**src/rtl/kss_cpu_pkg.sv**
```systemverilog
// Shared definitions for the basic-computer execution core: opcodes,
// controller states and instruction field positions.
package kss_cpu_pkg;

  localparam logic [1:0] OP_AND = 2'b00;
  localparam logic [1:0] OP_OR  = 2'b01;
  localparam logic [1:0] OP_XOR = 2'b10;
  localparam logic [1:0] OP_ADD = 2'b11;

  typedef enum logic [2:0] {
    S_IDLE,
    S_FETCH,
    S_DECODE,
    S_EXEC,
    S_WB,
    S_DONE
  } state_e;

  localparam int OP_LSB   = 6;
  localparam int DEST_LSB = 4;
  localparam int SRCA_LSB = 2;
  localparam int SRCB_LSB = 0;

  function automatic logic [1:0] ir_field(input logic [7:0] ir, input int lsb);
    return ir[lsb +: 2];
  endfunction

endpackage

```
**src/rtl/exec_ctrl_if.sv**
```systemverilog
// Instruction-memory and write-back bus of exec_ctrl; master is the controller,
// slave is the instruction memory / write-back observer.
interface exec_ctrl_if #(
  parameter int DATA_W = 8,
  parameter int PC_W   = 1
);
  logic [PC_W-1:0]   pc;
  logic [7:0]        inst;
  logic              wb_en;
  logic [1:0]        wb_addr;
  logic [DATA_W-1:0] wb_data;

  modport master (output pc, input inst, output wb_en, output wb_addr, output wb_data);
  modport slave  (input pc, output inst, input wb_en, input wb_addr, input wb_data);
endinterface

```
**src/rtl/exec_ctrl_reg_file4.sv**
```systemverilog
// 4-entry register file: one synchronous write port, two operand read ports
// and one debug read port, all reads combinational.
module reg_file4 #(
  parameter int DATA_W = 8
) (
  input  logic              clk,
  input  logic              rst,
  input  logic              we,
  input  logic [1:0]        waddr,
  input  logic [DATA_W-1:0] wdata,
  input  logic [1:0]        ra_addr,
  input  logic [1:0]        rb_addr,
  input  logic [1:0]        dbg_addr,
  output logic [DATA_W-1:0] ra_data,
  output logic [DATA_W-1:0] rb_data,
  output logic [DATA_W-1:0] dbg_data
);

  logic [DATA_W-1:0] regs_q [4];

  always_ff @(posedge clk) begin
    if (rst) begin
      for (int i = 0; i < 4; i++) regs_q[i] <= '0;
    end else if (we) begin
      regs_q[waddr] <= wdata;
    end
  end

  assign ra_data  = regs_q[ra_addr];
  assign rb_data  = regs_q[rb_addr];
  assign dbg_data = regs_q[dbg_addr];

endmodule

```
**src/rtl/exec_ctrl.sv**
```systemverilog
// Fetch/decode/execute/write-back controller for the basic computer; runs
// PROG_LEN instructions from inst_mem against a 4-entry register file.
module exec_ctrl
  import kss_cpu_pkg::*;
#(
  parameter int DATA_W   = 8,
  parameter int PC_W     = 1,
  parameter int PROG_LEN = 2
) (
  input  logic              clk,
  input  logic              rst,
  input  logic              start,
  input  logic              ld_en,
  input  logic [1:0]        ld_addr,
  input  logic [DATA_W-1:0] ld_data,
  input  logic [1:0]        rd_addr,
  output logic [DATA_W-1:0] rd_data,
  output logic              busy,
  output logic              done,
  exec_ctrl_if.master       bus
);

  localparam logic [PC_W-1:0] PC_LAST = PC_W'(PROG_LEN - 1);

  state_e            state_q, state_d;
  logic [PC_W-1:0]   pc_q, pc_d;
  logic [7:0]        ir_q, ir_d;
  logic [DATA_W-1:0] opa_q, opa_d, opb_q, opb_d, res_q, res_d;
  logic              wb_en_q, wb_en_d;
  logic [1:0]        wb_addr_q, wb_addr_d;
  logic [DATA_W-1:0] wb_data_q, wb_data_d;

  logic [DATA_W-1:0] alu_res, ra_data, rb_data;
  logic [1:0]        dest;
  logic              pc_last;
  logic              rf_we;
  logic [1:0]        rf_waddr;
  logic [DATA_W-1:0] rf_wdata;

  assign dest    = ir_field(ir_q, DEST_LSB);
  assign pc_last = (pc_q == PC_LAST);

  // Preloads and write-backs never collide: one is IDLE-only, the other WB-only.
  assign rf_we    = (state_q == S_IDLE && ld_en) || (state_q == S_WB);
  assign rf_waddr = (state_q == S_WB) ? dest  : ld_addr;
  assign rf_wdata = (state_q == S_WB) ? res_q : ld_data;

  reg_file4 #(.DATA_W(DATA_W)) u_rf (
    .clk      (clk),
    .rst      (rst),
    .we       (rf_we),
    .waddr    (rf_waddr),
    .wdata    (rf_wdata),
    .ra_addr  (ir_field(ir_q, SRCA_LSB)),
    .rb_addr  (ir_field(ir_q, SRCB_LSB)),
    .dbg_addr (rd_addr),
    .ra_data  (ra_data),
    .rb_data  (rb_data),
    .dbg_data (rd_data)
  );

  always_ff @(posedge clk) begin
    if (rst) state_q <= S_IDLE;
    else     state_q <= state_d;
  end

  always_comb begin
    state_d = state_q;
    case (state_q)
      S_IDLE:   if (start) state_d = S_FETCH;
      S_FETCH:  state_d = S_DECODE;
      S_DECODE: state_d = S_EXEC;
      S_EXEC:   state_d = S_WB;
      S_WB:     state_d = pc_last ? S_DONE : S_FETCH;
      S_DONE:   state_d = S_IDLE;
      default:  state_d = S_IDLE;
    endcase
  end

  always_comb begin
    busy = (state_q == S_FETCH) || (state_q == S_DECODE) ||
           (state_q == S_EXEC)  || (state_q == S_WB);
    done = (state_q == S_DONE);
  end

  always_comb begin
    alu_res = '0;
    case (ir_field(ir_q, OP_LSB))
      OP_AND:  alu_res = opa_q & opb_q;
      OP_OR:   alu_res = opa_q | opb_q;
      OP_XOR:  alu_res = opa_q ^ opb_q;
      OP_ADD:  alu_res = opa_q + opb_q;
      default: alu_res = '0;
    endcase
  end

  // wb_* are loaded on the EXEC edge so the strobe coincides with the WB state.
  always_comb begin
    pc_d      = pc_q;
    ir_d      = ir_q;
    opa_d     = opa_q;
    opb_d     = opb_q;
    res_d     = res_q;
    wb_en_d   = 1'b0;
    wb_addr_d = wb_addr_q;
    wb_data_d = wb_data_q;
    case (state_q)
      S_FETCH:  ir_d = bus.inst;
      S_DECODE: begin
        opa_d = ra_data;
        opb_d = rb_data;
      end
      S_EXEC: begin
        res_d     = alu_res;
        wb_en_d   = 1'b1;
        wb_addr_d = dest;
        wb_data_d = alu_res;
      end
      S_WB:     pc_d = pc_last ? '0 : pc_q + PC_W'(1);
      default:  ;
    endcase
  end

  always_ff @(posedge clk) begin
    if (rst) begin
      pc_q      <= '0;
      ir_q      <= '0;
      opa_q     <= '0;
      opb_q     <= '0;
      res_q     <= '0;
      wb_en_q   <= 1'b0;
      wb_addr_q <= '0;
      wb_data_q <= '0;
    end else begin
      pc_q      <= pc_d;
      ir_q      <= ir_d;
      opa_q     <= opa_d;
      opb_q     <= opb_d;
      res_q     <= res_d;
      wb_en_q   <= wb_en_d;
      wb_addr_q <= wb_addr_d;
      wb_data_q <= wb_data_d;
    end
  end

  assign bus.pc      = pc_q;
  assign bus.wb_en   = wb_en_q;
  assign bus.wb_addr = wb_addr_q;
  assign bus.wb_data = wb_data_q;

endmodule

```
**src/flat_wrapper.sv**
```systemverilog
// flat-port wrapper written by rule: the top's interface ports become plain ports
module exec_ctrl_flat import kss_cpu_pkg::*;
#(
  parameter int DATA_W   = 8,
  parameter int PC_W     = 1,
  parameter int PROG_LEN = 2
)
  (clk, rst, start, ld_en, ld_addr, ld_data, rd_addr, rd_data, busy, done, bus_pc, bus_inst, bus_wb_en, bus_wb_addr, bus_wb_data);
  exec_ctrl_if #(.DATA_W(DATA_W), .PC_W(PC_W)) bus_i ();
  input  logic clk;
  input  logic rst;
  input  logic start;
  input  logic ld_en;
  input  logic [1:0] ld_addr;
  input  logic [DATA_W-1:0] ld_data;
  input  logic [1:0] rd_addr;
  output logic [DATA_W-1:0] rd_data;
  output logic busy;
  output logic done;
  output wire logic [$bits(bus_i.pc)-1:0] bus_pc;
  input wire logic [$bits(bus_i.inst)-1:0] bus_inst;
  output wire logic [$bits(bus_i.wb_en)-1:0] bus_wb_en;
  output wire logic [$bits(bus_i.wb_addr)-1:0] bus_wb_addr;
  output wire logic [$bits(bus_i.wb_data)-1:0] bus_wb_data;
  assign bus_pc = bus_i.pc;
  assign bus_i.inst = bus_inst;
  assign bus_wb_en = bus_i.wb_en;
  assign bus_wb_addr = bus_i.wb_addr;
  assign bus_wb_data = bus_i.wb_data;
  exec_ctrl #(.DATA_W(DATA_W), .PC_W(PC_W), .PROG_LEN(PROG_LEN)) u_core (.clk(clk), .rst(rst), .start(start), .ld_en(ld_en), .ld_addr(ld_addr), .ld_data(ld_data), .rd_addr(rd_addr), .rd_data(rd_data), .busy(busy), .done(done), .bus(bus_i));
endmodule
```
**config.mk**
```make
export PLATFORM = ihp-sg13g2
export DESIGN_NAME = exec_ctrl_flat
export DESIGN_NICKNAME = d
export VERILOG_FILES = /design/src/rtl/kss_cpu_pkg.sv /design/src/rtl/exec_ctrl_if.sv /design/src/rtl/exec_ctrl_reg_file4.sv /design/src/rtl/exec_ctrl.sv /design/src/flat_wrapper.sv
export SDC_FILE = /design/constraint.sdc
export NUM_CORES = 1
export LEC_CHECK = 0
export ABC_AREA = 1
export BUFFER_PORTS_ARGS = -buffer_cell sg13g2_buf_2
export CORE_AREA = 24 24 204 154
export CTS_CLUSTER_DIAMETER = 40
export DETAILED_ROUTE_END_ITERATION = 8
export DIE_AREA = 0 0 228 178
export PLACE_DENSITY = 0.59
export SLEW_MARGIN = 20
export SYNTH_ARGS = -nofsm -noshare
export SYNTH_HDL_FRONTEND = slang
export SYNTH_SLANG_ARGS = --single-unit
```
**constraint.sdc**
```tcl
create_clock -name clk -period 2.95 [get_ports clk]
set_input_delay 0.59 -clock clk [delete_from_list [all_inputs] [get_ports clk]]
set_output_delay 0.59 -clock clk [all_outputs]
set_load 0.05 [all_outputs]
```
==> results.json, run 1 <==
{
  "cts_resized": 0,
  "dieArea_sq_um": 40600,
  "diodes": 0,
  "place_congestion": 0.515,
  "synth-seq-cells": 71,
  "dr.pass1.iters": 4,
  "r2r-start": "u_core.state_q[2]$_SDFFE_PP0P_",
  "clk_pin_slew_worst_paths_ns": 0.03,
  "hp-start": "u_core.u_rf.regs_q[2][2]$_SDFFCE_PN0P_",
  "nNetsFinal": 698,
  "place_inst": 655,
  "grt_max_degree": 17,
  "hold_buffers": 0,
  "design_area_sq_um": 9130,
  "finalCritPeriodShare": 0.645,
  "min_to": "u_core.u_rf.regs_q[2][2]$_SDFFCE_PN0P_",
  "power_leakage_nw": 872,
  "hp-class": "reg2reg",
  "cpMostUsedCell": "inv_1",
  "place_area_sq_um": 8330,
  "crit_family": "simple AND/OR/NAND/NOR gates",
  "wl_per_cell_um": 25.4,
  "first_global_vias": 4046,
  "r2r_cells": 8,
  "synth_most_common_cell": "o21ai_1",
  "metal3_length_um": 8580,
  "cts.sinks": 71,
  "hold_slack_ns": 0.305,
  "critPathMaxStageDelay_ns": 0.24,
  "start_util": 0.329,
  "synth_commonest_cells": "97 x o21ai_1, 92 x nand2_1, 89 x a21oi_1, 71 x dfrbpq_1, 54 x inv_1",
  "drv_fanout": 1,
  "fp.dieH_um": 178,
  "critPathRequiredTime_ns": 2.36,
  "core-area_sq_um": 22500,
  "relSlewSlack": 0.845,
  "antenna_found_initial": 0,
  "routed_via_density": 5.83,
  "cts_setup_buffers": 0,
  "cts_inserted_buffers": 17,
  "path_cells": "inv_1, nand2_1, nor2_1, inv_1, nand4_1, buf_2",
  "run_status": "complete, but fails checks",
  "criticalPathCategory": "reg2out",
  "die-width_um": 228,
  "ant_nets": 0,
  "cp_data_arrival_time_ns": 1.31,
  "final.min_clock_period_ns": 1.90,
  "row_count": 33,
  "cpMaxStageDelayCell": "nor2_1",
  "hpwl_um": 13900,
  "startpoint_type": "flop",
  "dr_wl_metal4_um": 343,
  "grt_remaining_overflow": 0,
  "cts_tree": "done",
  "tapCellCount": 0,
  "yosys.area.top_type": "dfrbpq_1",
  "synth_ff_type": "dfrbpq_1",
  "synthCells": 533,
  "clock_skew_ns": 0.00634,
  "endpoint_kind": "output port",
  "violations": "max-fanout violations",
  "synth_top_area_share": 0.470,
  "drive_above_1_share": 0.125,
  "cts_root_buf": "buf_8",
  "grt_pass1_wl_um": 26800,
  "regToRegEndpoint": "u_core.opa_q[0]$_SDFFE_PP0P_",
  "synth.avg_cell_area_sq_um": 13.9,
  "grt.total_usage": 0.0589,
  "crit_fanout": 6,
  "r2r_setup_slack_ns": 1.43,
  "fin_cells": 681,
  "worstMarginPinSlew_ns": 0.389,
  "seq_area_frac_synth": 0.470,
  "syn_to_final_growth_pct": 23.4,
  "ys_types": 26,
  "rsz0062_at_grt": "false",
  "hold_viol_final": 0,
  "wl_metal2_um": 8330,
  "power_density_nw_per_um2": 320,
  "clock_latency_ns": 0.30,
  "setup_tns_ns": 0,
  "synth_area_leaders": "dfrbpq_1 47%, o21ai_1 12%, a21oi_1 11%, nand2_1 9.0%, inv_1 4.0%",
  "vdd_drop_max_mv": 7.95,
  "htree_levels": 4,
  "dr.first_iter.drc_count": 186,
  "drcViolationCount": 0,
  "syn_area_sq_um": 7400,
  "io_pins": 46,
  "port_buffers": 45,
  "cap_violations": 0,
  "clockBufferDepth": 2,
  "drt_wl_total_um": 17300,
  "yosysWarningCount": 1,
  "path_buf_inv": 3,
  "hold_path_depth": 2,
  "vias": 3968,
  "finalMaxSlewViolations": 0,
  "fin_util": 0.407,
  "setup_viol": 0,
  "fmax_ghz": 0.525
}
[where the power goes]
part           internal, mW  switching, mW
Sequential             1.39         0.0382
Combinational        0.0967          0.223
Clock                 0.820          0.358
Total                  2.30          0.619
[flip-flops by register name, indices dropped and copies added, names as in the netlist, 2 cells and up]
register and flops:
u_core.u_rf.regs_q 32, u_core.state_q 3, u_core.opa_q 8, u_core.ir_q 8, u_core.res_q 8, u_core.opb_q 8
u_core.bus.wb_addr 2
[worst min-delay path, delay by kind of cell (launching register included)]
| kind | cells | cell delay (ns) |
|---|---|---|
| DFF | 1 | 0.18 |
| and+or+nand+nor | 1 | 0.05 |
| AOI/OAI and AO/OA | 1 | 0.04 |
[metrics by stage]
stage                     power [mW]  setup WS (ns)
after floorplan                 1.65          0.974
after CTS                       2.94           1.02
after detailed placement        1.75           1.10
final                           2.92           1.05
after global placement          1.74           1.12
after global routing            3.03          0.905
[final cells by class]
cell class	count	area, sq um
sequential	71	3480
timing repair buffer	82	677
multi-input combinational	371	3320
inverter	60	337
clock inverter	9	49.0
clock buffer	17	749
tie	71	515
fill	1434	13300
[logic make-up after synthesis]
kind of cell | synth area share
other | 0.000981
flip-flops | 0.470
AO/OA/AOI/OAI | 0.279
AND/OR/NAND/NOR | 0.168
XOR/XNOR | 0.00196
buffers and inverters | 0.0797
[how the worst max path moves through the flow]
stage                                         startpoint    endpoint  slack, ns  cells past startpoint
after global placement                        rd_addr[0]  rd_data[2]       1.12                      6
final                     u_core.state_q[2]$_SDFFE_PP0P_        busy       1.05                      6
after floorplan                               rd_addr[0]  rd_data[5]       0.97                      5
after CTS                 u_core.state_q[2]$_SDFFE_PP0P_        busy       1.02                      6
after global routing      u_core.state_q[2]$_SDFFE_PP0P_        busy       0.91                      6
after detailed placement                      rd_addr[0]  rd_data[1]       1.10                      6
[cell usage in the layout (no fill, tap or decap), types with 6 or more instances in the layout]
cell and n:
o21ai_1 97, nand2_1 92, a21oi_1 89, dfrbpq_1 71
tiehi 71, inv_1 63, buf_2 45, buf_1 37
nor2_1 18, a22oi_1 17, buf_16 16, nand3_1 12
nor2_2 10, inv_2 6, a21o_1 6, a221oi_1 6
[layer usage]
metal	share of wire	global-route usage	up-vias
Metal2	0.48	0.131	1785
Metal4	0.020	0.000329	2
Metal3	0.50	0.107	97
Metal5	0.0018	0	-
Metal1	-	-	2084
(Power assumes the default switching activity.)
==> run 2: changes to the inputs <==
- PLACE_DENSITY: 0.59 -> 0.61
- clock period: 2.95 -> 1.57 ns (I/O delays scaled with it)
==> run 2 against run 1 <==
Critical endpoint unchanged. Register-to-register slack worse by 1.2 ns. The flow still finishes with violations (max-fanout violations). Clock-buffer cell count unchanged. Global-route usage up 0.12 points. Critical path depth unchanged. Largest power group unchanged.
==> results.json, run 2 (synthesis gave the netlist of run 1 again) <==
{
  "finalMaxSlewViolations": 0,
  "grt_max_degree": 17,
  "largest_register": "u_core.u_rf.regs_q",
  "tapCellCount": 0,
  "cts.sinks": 71,
  "nNetsFinal": 705,
  "criticalPathCategory": "reg2out",
  "run_status": "complete, but fails checks",
  "cts_setup_buffers": 0,
  "seqCellArea_sq_um": 3480,
  "layout_common_cells": "97 x o21ai_1, 92 x nand2_1, 89 x a21oi_1",
  "hp-class": "in2reg",
  "cts_tree": "done",
  "setup_viol": 0,
  "finalCritPeriodShare": 0.904,
  "grt_pass1_wl_um": 27300,
  "wl_per_cell_um": 25.6,
  "power_leakage_nw": 867,
  "rsz0062_at_grt": "false",
  "core-area_sq_um": 22500,
  "dp_worst_setup_slack_ns": 0.249,
  "dr.pass1.iters": 4,
  "final.min_clock_period_ns": 1.42,
  "vias": 4091,
  "multi_input_area_sq_um": 3320,
  "endpoint": "busy",
  "drv_fanout": 1,
  "fp.dieH_um": 178,
  "crit_fanout": 8,
  "drcViolationCount": 0,
  "r2r-start": "u_core.state_q[0]$_SDFFE_PP0P_",
  "cts_root_buf": "buf_8",
  "relSlewSlack": 0.893,
  "dr.first_iter.drc_count": 304,
  "final_common_cell": "o21ai_1",
  "htree_levels": 4,
  "grt_remaining_overflow": 0,
  "ant_nets": 0,
  "clock_skew_ns": 0.00493,
  "cp_data_arrival_time_ns": 1.10,
  "row_count": 33,
  "fmax_ghz": 0.705,
  "dieArea_sq_um": 40600,
  "routed_via_density": 5.95,
  "drt_wl_total_um": 17600,
  "clock_latency_ns": 0.30,
  "die-width_um": 228,
  "cts_inserted_buffers": 17,
  "start_util": 0.329,
  "largest_register_ffs": 32,
  "startpoint_type": "flop",
  "place_congestion": 0.525,
  "critPathRequiredTime_ns": 1.26,
  "setup_tns_ns": 0,
  "clockBufferDepth": 2,
  "power_density_nw_per_um2": 597,
  "regToRegEndpoint": "u_core.u_rf.regs_q[0][4]$_SDFFCE_PN0P_",
  "diodes": 0,
  "fin_ws_ns": 0.151,
  "r2r_setup_slack_ns": 0.19,
  "grt.total_usage": 0.0600,
  "cp-startpoint": "u_core.state_q[0]$_SDFFE_PP0P_",
  "io_pins": 46,
  "drive_above_1_share": 0.126,
  "vdd_drop_max_mv": 31.1,
  "syn_to_final_growth_pct": 24.2,
  "hold_viol_final": 0,
  "violations": "max-fanout violations",
  "worstMarginPinSlew_ns": 0.269,
  "first_global_vias": 4038,
  "clk_pin_slew_worst_paths_ns": 0.03,
  "antenna_found_initial": 0,
  "hpwl_um": 14400,
  "endpoint_kind": "output port",
  "cap_violations": 0,
  "nFillCells": 1432,
  "port_buffers": 45,
  "r2r_cells": 12,
  "total_power_mw": 5.49
}
[run 2: repair_timing]
action                                  CTS  global route
gates resized for setup                   0             1
hold endpoints to repair                  0             0
hold buffers                              0             0
endpoints found under the setup margin    0             1
[run 2: report_power, final]
group	internal (mW)	switching [mW]
Clock	1.54	0.663
Sequential	2.60	0.0761
Combinational	0.186	0.420
Total	4.33	1.16
[run 2: per-stage QoR]
step                hold WS [ns]  area, sq um   util  std cells
floorplan                  0.278         7910      -        603
global placement           0.296         8390  0.374        662
detailed placement         0.297         8390  0.374        662
CTS                        0.191         9190  0.409        688
global route               0.203         9190  0.409        688
finish                     0.208         9190  0.409        688
[run 2: final cells by class]
class	instances	share of cell area
multi-input combinational	371	0.362
sequential	71	0.379
clock inverter	9	0.00533
tie	71	0.0561
timing repair buffer	89	0.0800
inverter	60	0.0369
clock buffer	17	0.0816
[run 2: layer usage]
metal / routed length, um / vias up / global-route usage
Metal1: - / 2092 / -
Metal2: 8210 / 1856 / 0.135
Metal3: 8810 / 141 / 0.108
Metal4: 600 / 2 / 0.000110
Metal5: 7 / - / 0
[run 2: worst min path at each step]
| stage | start | endpoint | depth (start not counted) |
|---|---|---|---|
| 6_report | rst | u_core.state_q[2]$_SDFFE_PP0P_ | 2 |
| 2_1_floorplan | u_core.u_rf.regs_q[0][0]$_SDFFCE_PN0P_ | u_core.u_rf.regs_q[0][0]$_SDFFCE_PN0P_ | 2 |
| 3_5_place_dp | u_core.u_rf.regs_q[1][5]$_SDFFCE_PN0P_ | u_core.u_rf.regs_q[1][5]$_SDFFCE_PN0P_ | 2 |
| 4_1_cts | rst | u_core.state_q[2]$_SDFFE_PP0P_ | 2 |
| 3_3_place_gp | u_core.u_rf.regs_q[1][5]$_SDFFCE_PN0P_ | u_core.u_rf.regs_q[1][5]$_SDFFCE_PN0P_ | 2 |
| 5_1_grt | bus_inst[7] | u_core.ir_q[7]$_SDFFE_PP0P_ | 3 |
[run 2: worst max-delay path, cell delays in order (launching register included)]
cell      delay (ns)
dfrbpq_1        0.19
nor2_2          0.07
inv_1           0.06
nor2_2          0.16
inv_2           0.09
nand4_1         0.06
buf_2           0.17
==> run 3: changes to the inputs <==
--- a/config.mk
+++ b/config.mk
@@ -12,4 +12,5 @@
 export DETAILED_ROUTE_END_ITERATION = 8
 export DIE_AREA = 0 0 228 178
+export GPL_ROUTABILITY_DRIVEN = 0
 export PLACE_DENSITY = 0.61
 export SLEW_MARGIN = 20
==> constraint.sdc (replaced) <==
create_clock -name clk -period 1.57 [get_ports clk]
set_input_delay 0.2355 -clock clk [delete_from_list [all_inputs] [get_ports clk]]
set_output_delay 0.2355 -clock clk [all_outputs]
set_load 0.05 [all_outputs]
==> run 3 against run 2 <==
The run still ends with max-fanout violations unresolved. Largest cell class unchanged. Largest power group unchanged. Clock skew is essentially flat. Clock-buffer cell count is the same. Final cell count shrank 0.15%. Critical path depth grew 1. Worst setup slack lost 0.030 ns. Combinational power grew 2%. Critical endpoint unchanged.
==> results.json, run 3 (synthesis gave the netlist of run 1 again) <==
{
  "r2r_setup_slack_ns": 0.15,
  "power_density_nw_per_um2": 600,
  "critPathRequiredTime_ns": 1.33,
  "largest_register": "u_core.u_rf.regs_q",
  "largest_register_ffs": 32,
  "endpoint_kind": "output port",
  "antenna_found_initial": 0,
  "pwr-share-seq": 0.486,
  "crit_family": "buffers and inverters",
  "rsz0062_at_grt": "false",
  "drv_fanout": 1,
  "cts_root_buf": "buf_8",
  "path_buf_inv": 4,
  "relSlewSlack": 0.857,
  "critPathMaxStageDelay_ns": 0.19,
  "diodes": 0,
  "wl_metal2_um": 8620,
  "syn_to_final_growth_pct": 24.1,
  "io_pins": 46,
  "cp_data_arrival_time_ns": 1.21,
  "nFillCells": 1445,
  "total_power_mw": 5.51,
  "sw_frac_of_total": 0.213,
  "start_util": 0.329,
  "dr_wl_metal4_um": 475,
  "hp-class": "in2reg",
  "clk_pin_slew_worst_paths_ns": 0.03,
  "criticalPathCategory": "reg2out",
  "finalMaxSlewViolations": 0,
  "crit_cells": 7,
  "cp-startpoint": "u_core.state_q[0]$_SDFFE_PP0P_",
  "run_status": "complete, but fails checks",
  "dr.pass1.iters": 4,
  "ant_nets": 0,
  "cpMostUsedCell": "nor2_2",
  "grt.total_usage": 0.0623,
  "core-area_sq_um": 22500,
  "grt_remaining_overflow": 0,
  "seqCellArea_sq_um": 3480,
  "grt_max_degree": 17,
  "final_common_cell": "o21ai_1",
  "metal3_length_um": 9190,
  "r2r_cells": 9,
  "place_area_sq_um": 8350,
  "port_buffers": 45,
  "violations": "max-fanout violations",
  "routed_via_density": 5.82,
  "clock_latency_ns": 0.30,
  "drt_wl_total_um": 18300,
  "power_frac_clock": 0.401,
  "power_leakage_nw": 869,
  "clockBufferDepth": 2,
  "drcViolationCount": 0,
  "worstMarginPinSlew_ns": 0.358,
  "fp.dieH_um": 178,
  "htree_levels": 4,
  "vdd_drop_max_mv": 21.9,
  "cts_tree": "done",
  "grt_pass1_wl_um": 28200,
  "final.min_clock_period_ns": 1.45,
  "cts_inserted_buffers": 17,
  "layout_common_cells": "97 x o21ai_1, 92 x nand2_1, 89 x a21oi_1",
  "endpoint": "busy",
  "multi_input_area_sq_um": 3320,
  "first_global_vias": 4070,
  "hp-start": "rst",
  "p_sw_mw": 1.17,
  "r2r-start": "u_core.state_q[0]$_SDFFE_PP0P_",
  "wl_per_cell_um": 26.6,
  "combPwrFrac": 0.113,
  "tapCellCount": 0,
  "crit_fanout": 7,
  "setup_tns_ns": 0,
  "design_area_sq_um": 9180,
  "hold_viol_final": 0,
  "drive_above_1_share": 0.131,
  "place_inst": 657,
  "clock_skew_ns": 0.00446,
  "finalCritPeriodShare": 0.923,
  "row_count": 33,
  "setup_viol": 0,
  "cpMaxStageDelayCell": "dfrbpq_1",
  "cap_violations": 0,
  "startpoint_type": "flop",
  "fmax_ghz": 0.690,
  "intPower_mw": 4.33,
  "regToRegEndpoint": "u_core.u_rf.regs_q[3][0]$_DFFE_PP_",
  "cts.sinks": 71,
  "nNetsFinal": 704,
  "vias": 4000,
  "dr.first_iter.drc_count": 194,
  "hpwl_um": 14700,
  "path_cells": "nor2_2, inv_1, nor2_2, inv_2, buf_1, nand4_1, buf_2",
  "dieArea_sq_um": 40600,
  "fin_cells": 687,
  "die-width_um": 228
}
[run 3: layer usage]
metal,global-route usage,part of all wire
Metal2,0.140,0.47
Metal3,0.111,0.50
Metal4,0,0.026
Metal5,0,0
[run 3: layout make-up]
type	instances	share of cell area
Clock buffer	17	0.0816
Clock inverter	9	0.00534
Inverter	60	0.0372
Multi-Input combinational cell	371	0.362
Sequential cell	71	0.379
Tie cell	71	0.0561
Timing Repair Buffer	88	0.0791
[run 3: timing repair]
| item | in CTS | in global routing |
|---|---|---|
| endpoints found under the setup margin | 0 | 3 |
| setup buffers | 0 | 4 |
| gates resized for setup | 0 | 2 |
| hold buffers | 0 | 0 |
[run 3: worst min path at each step]
stage                                             end  slack [ns]  depth (start not counted)
2_1_floorplan  u_core.u_rf.regs_q[0][0]$_SDFFCE_PN0P_        0.28                          2
3_3_place_gp   u_core.u_rf.regs_q[2][4]$_SDFFCE_PN0P_        0.29                          2
3_5_place_dp   u_core.u_rf.regs_q[2][6]$_SDFFCE_PN0P_        0.30                          2
4_1_cts                u_core.state_q[2]$_SDFFE_PP0P_         0.1                          2
5_1_grt                u_core.state_q[2]$_SDFFE_PP0P_        0.11                          2
6_report               u_core.state_q[2]$_SDFFE_PP0P_        0.12                          2
[run 3: metrics by stage]
stage / hold WS, ns / util / setup WS [ns]
2_1_floorplan: 0.278 / - / 0.204
3_3_place_gp: 0.294 / 0.372 / 0.175
3_5_place_dp: 0.298 / 0.372 / 0.178
4_1_cts: 0.0965 / 0.407 / 0.0242
5_1_grt: 0.106 / 0.409 / 0.00228
6_report: 0.117 / 0.409 / 0.121
[run 3: power by group through the flow]
stage | sequential (mW) | clock [mW] | combinational, mW
after detailed placement | 2.70 | 0 | 0.610
after floorplan | 2.69 | 0 | 0.418
final | 2.68 | 2.21 | 0.620
after global placement | 2.69 | 0 | 0.592
after global routing | 2.69 | 2.32 | 0.689
after CTS | 2.67 | 2.24 | 0.614
[run 3: worst register-to-register path: stages, from the launching register on]
cell	delay, ns
dfrbpq_1	0.19
nor2_2	0.07
inv_1	0.06
nor2_2	0.15
a21o_1	0.19
inv_2	0.07
a21oi_2	0.18
buf_1	0.22
nand2_1	0.09
o21ai_1	0.06
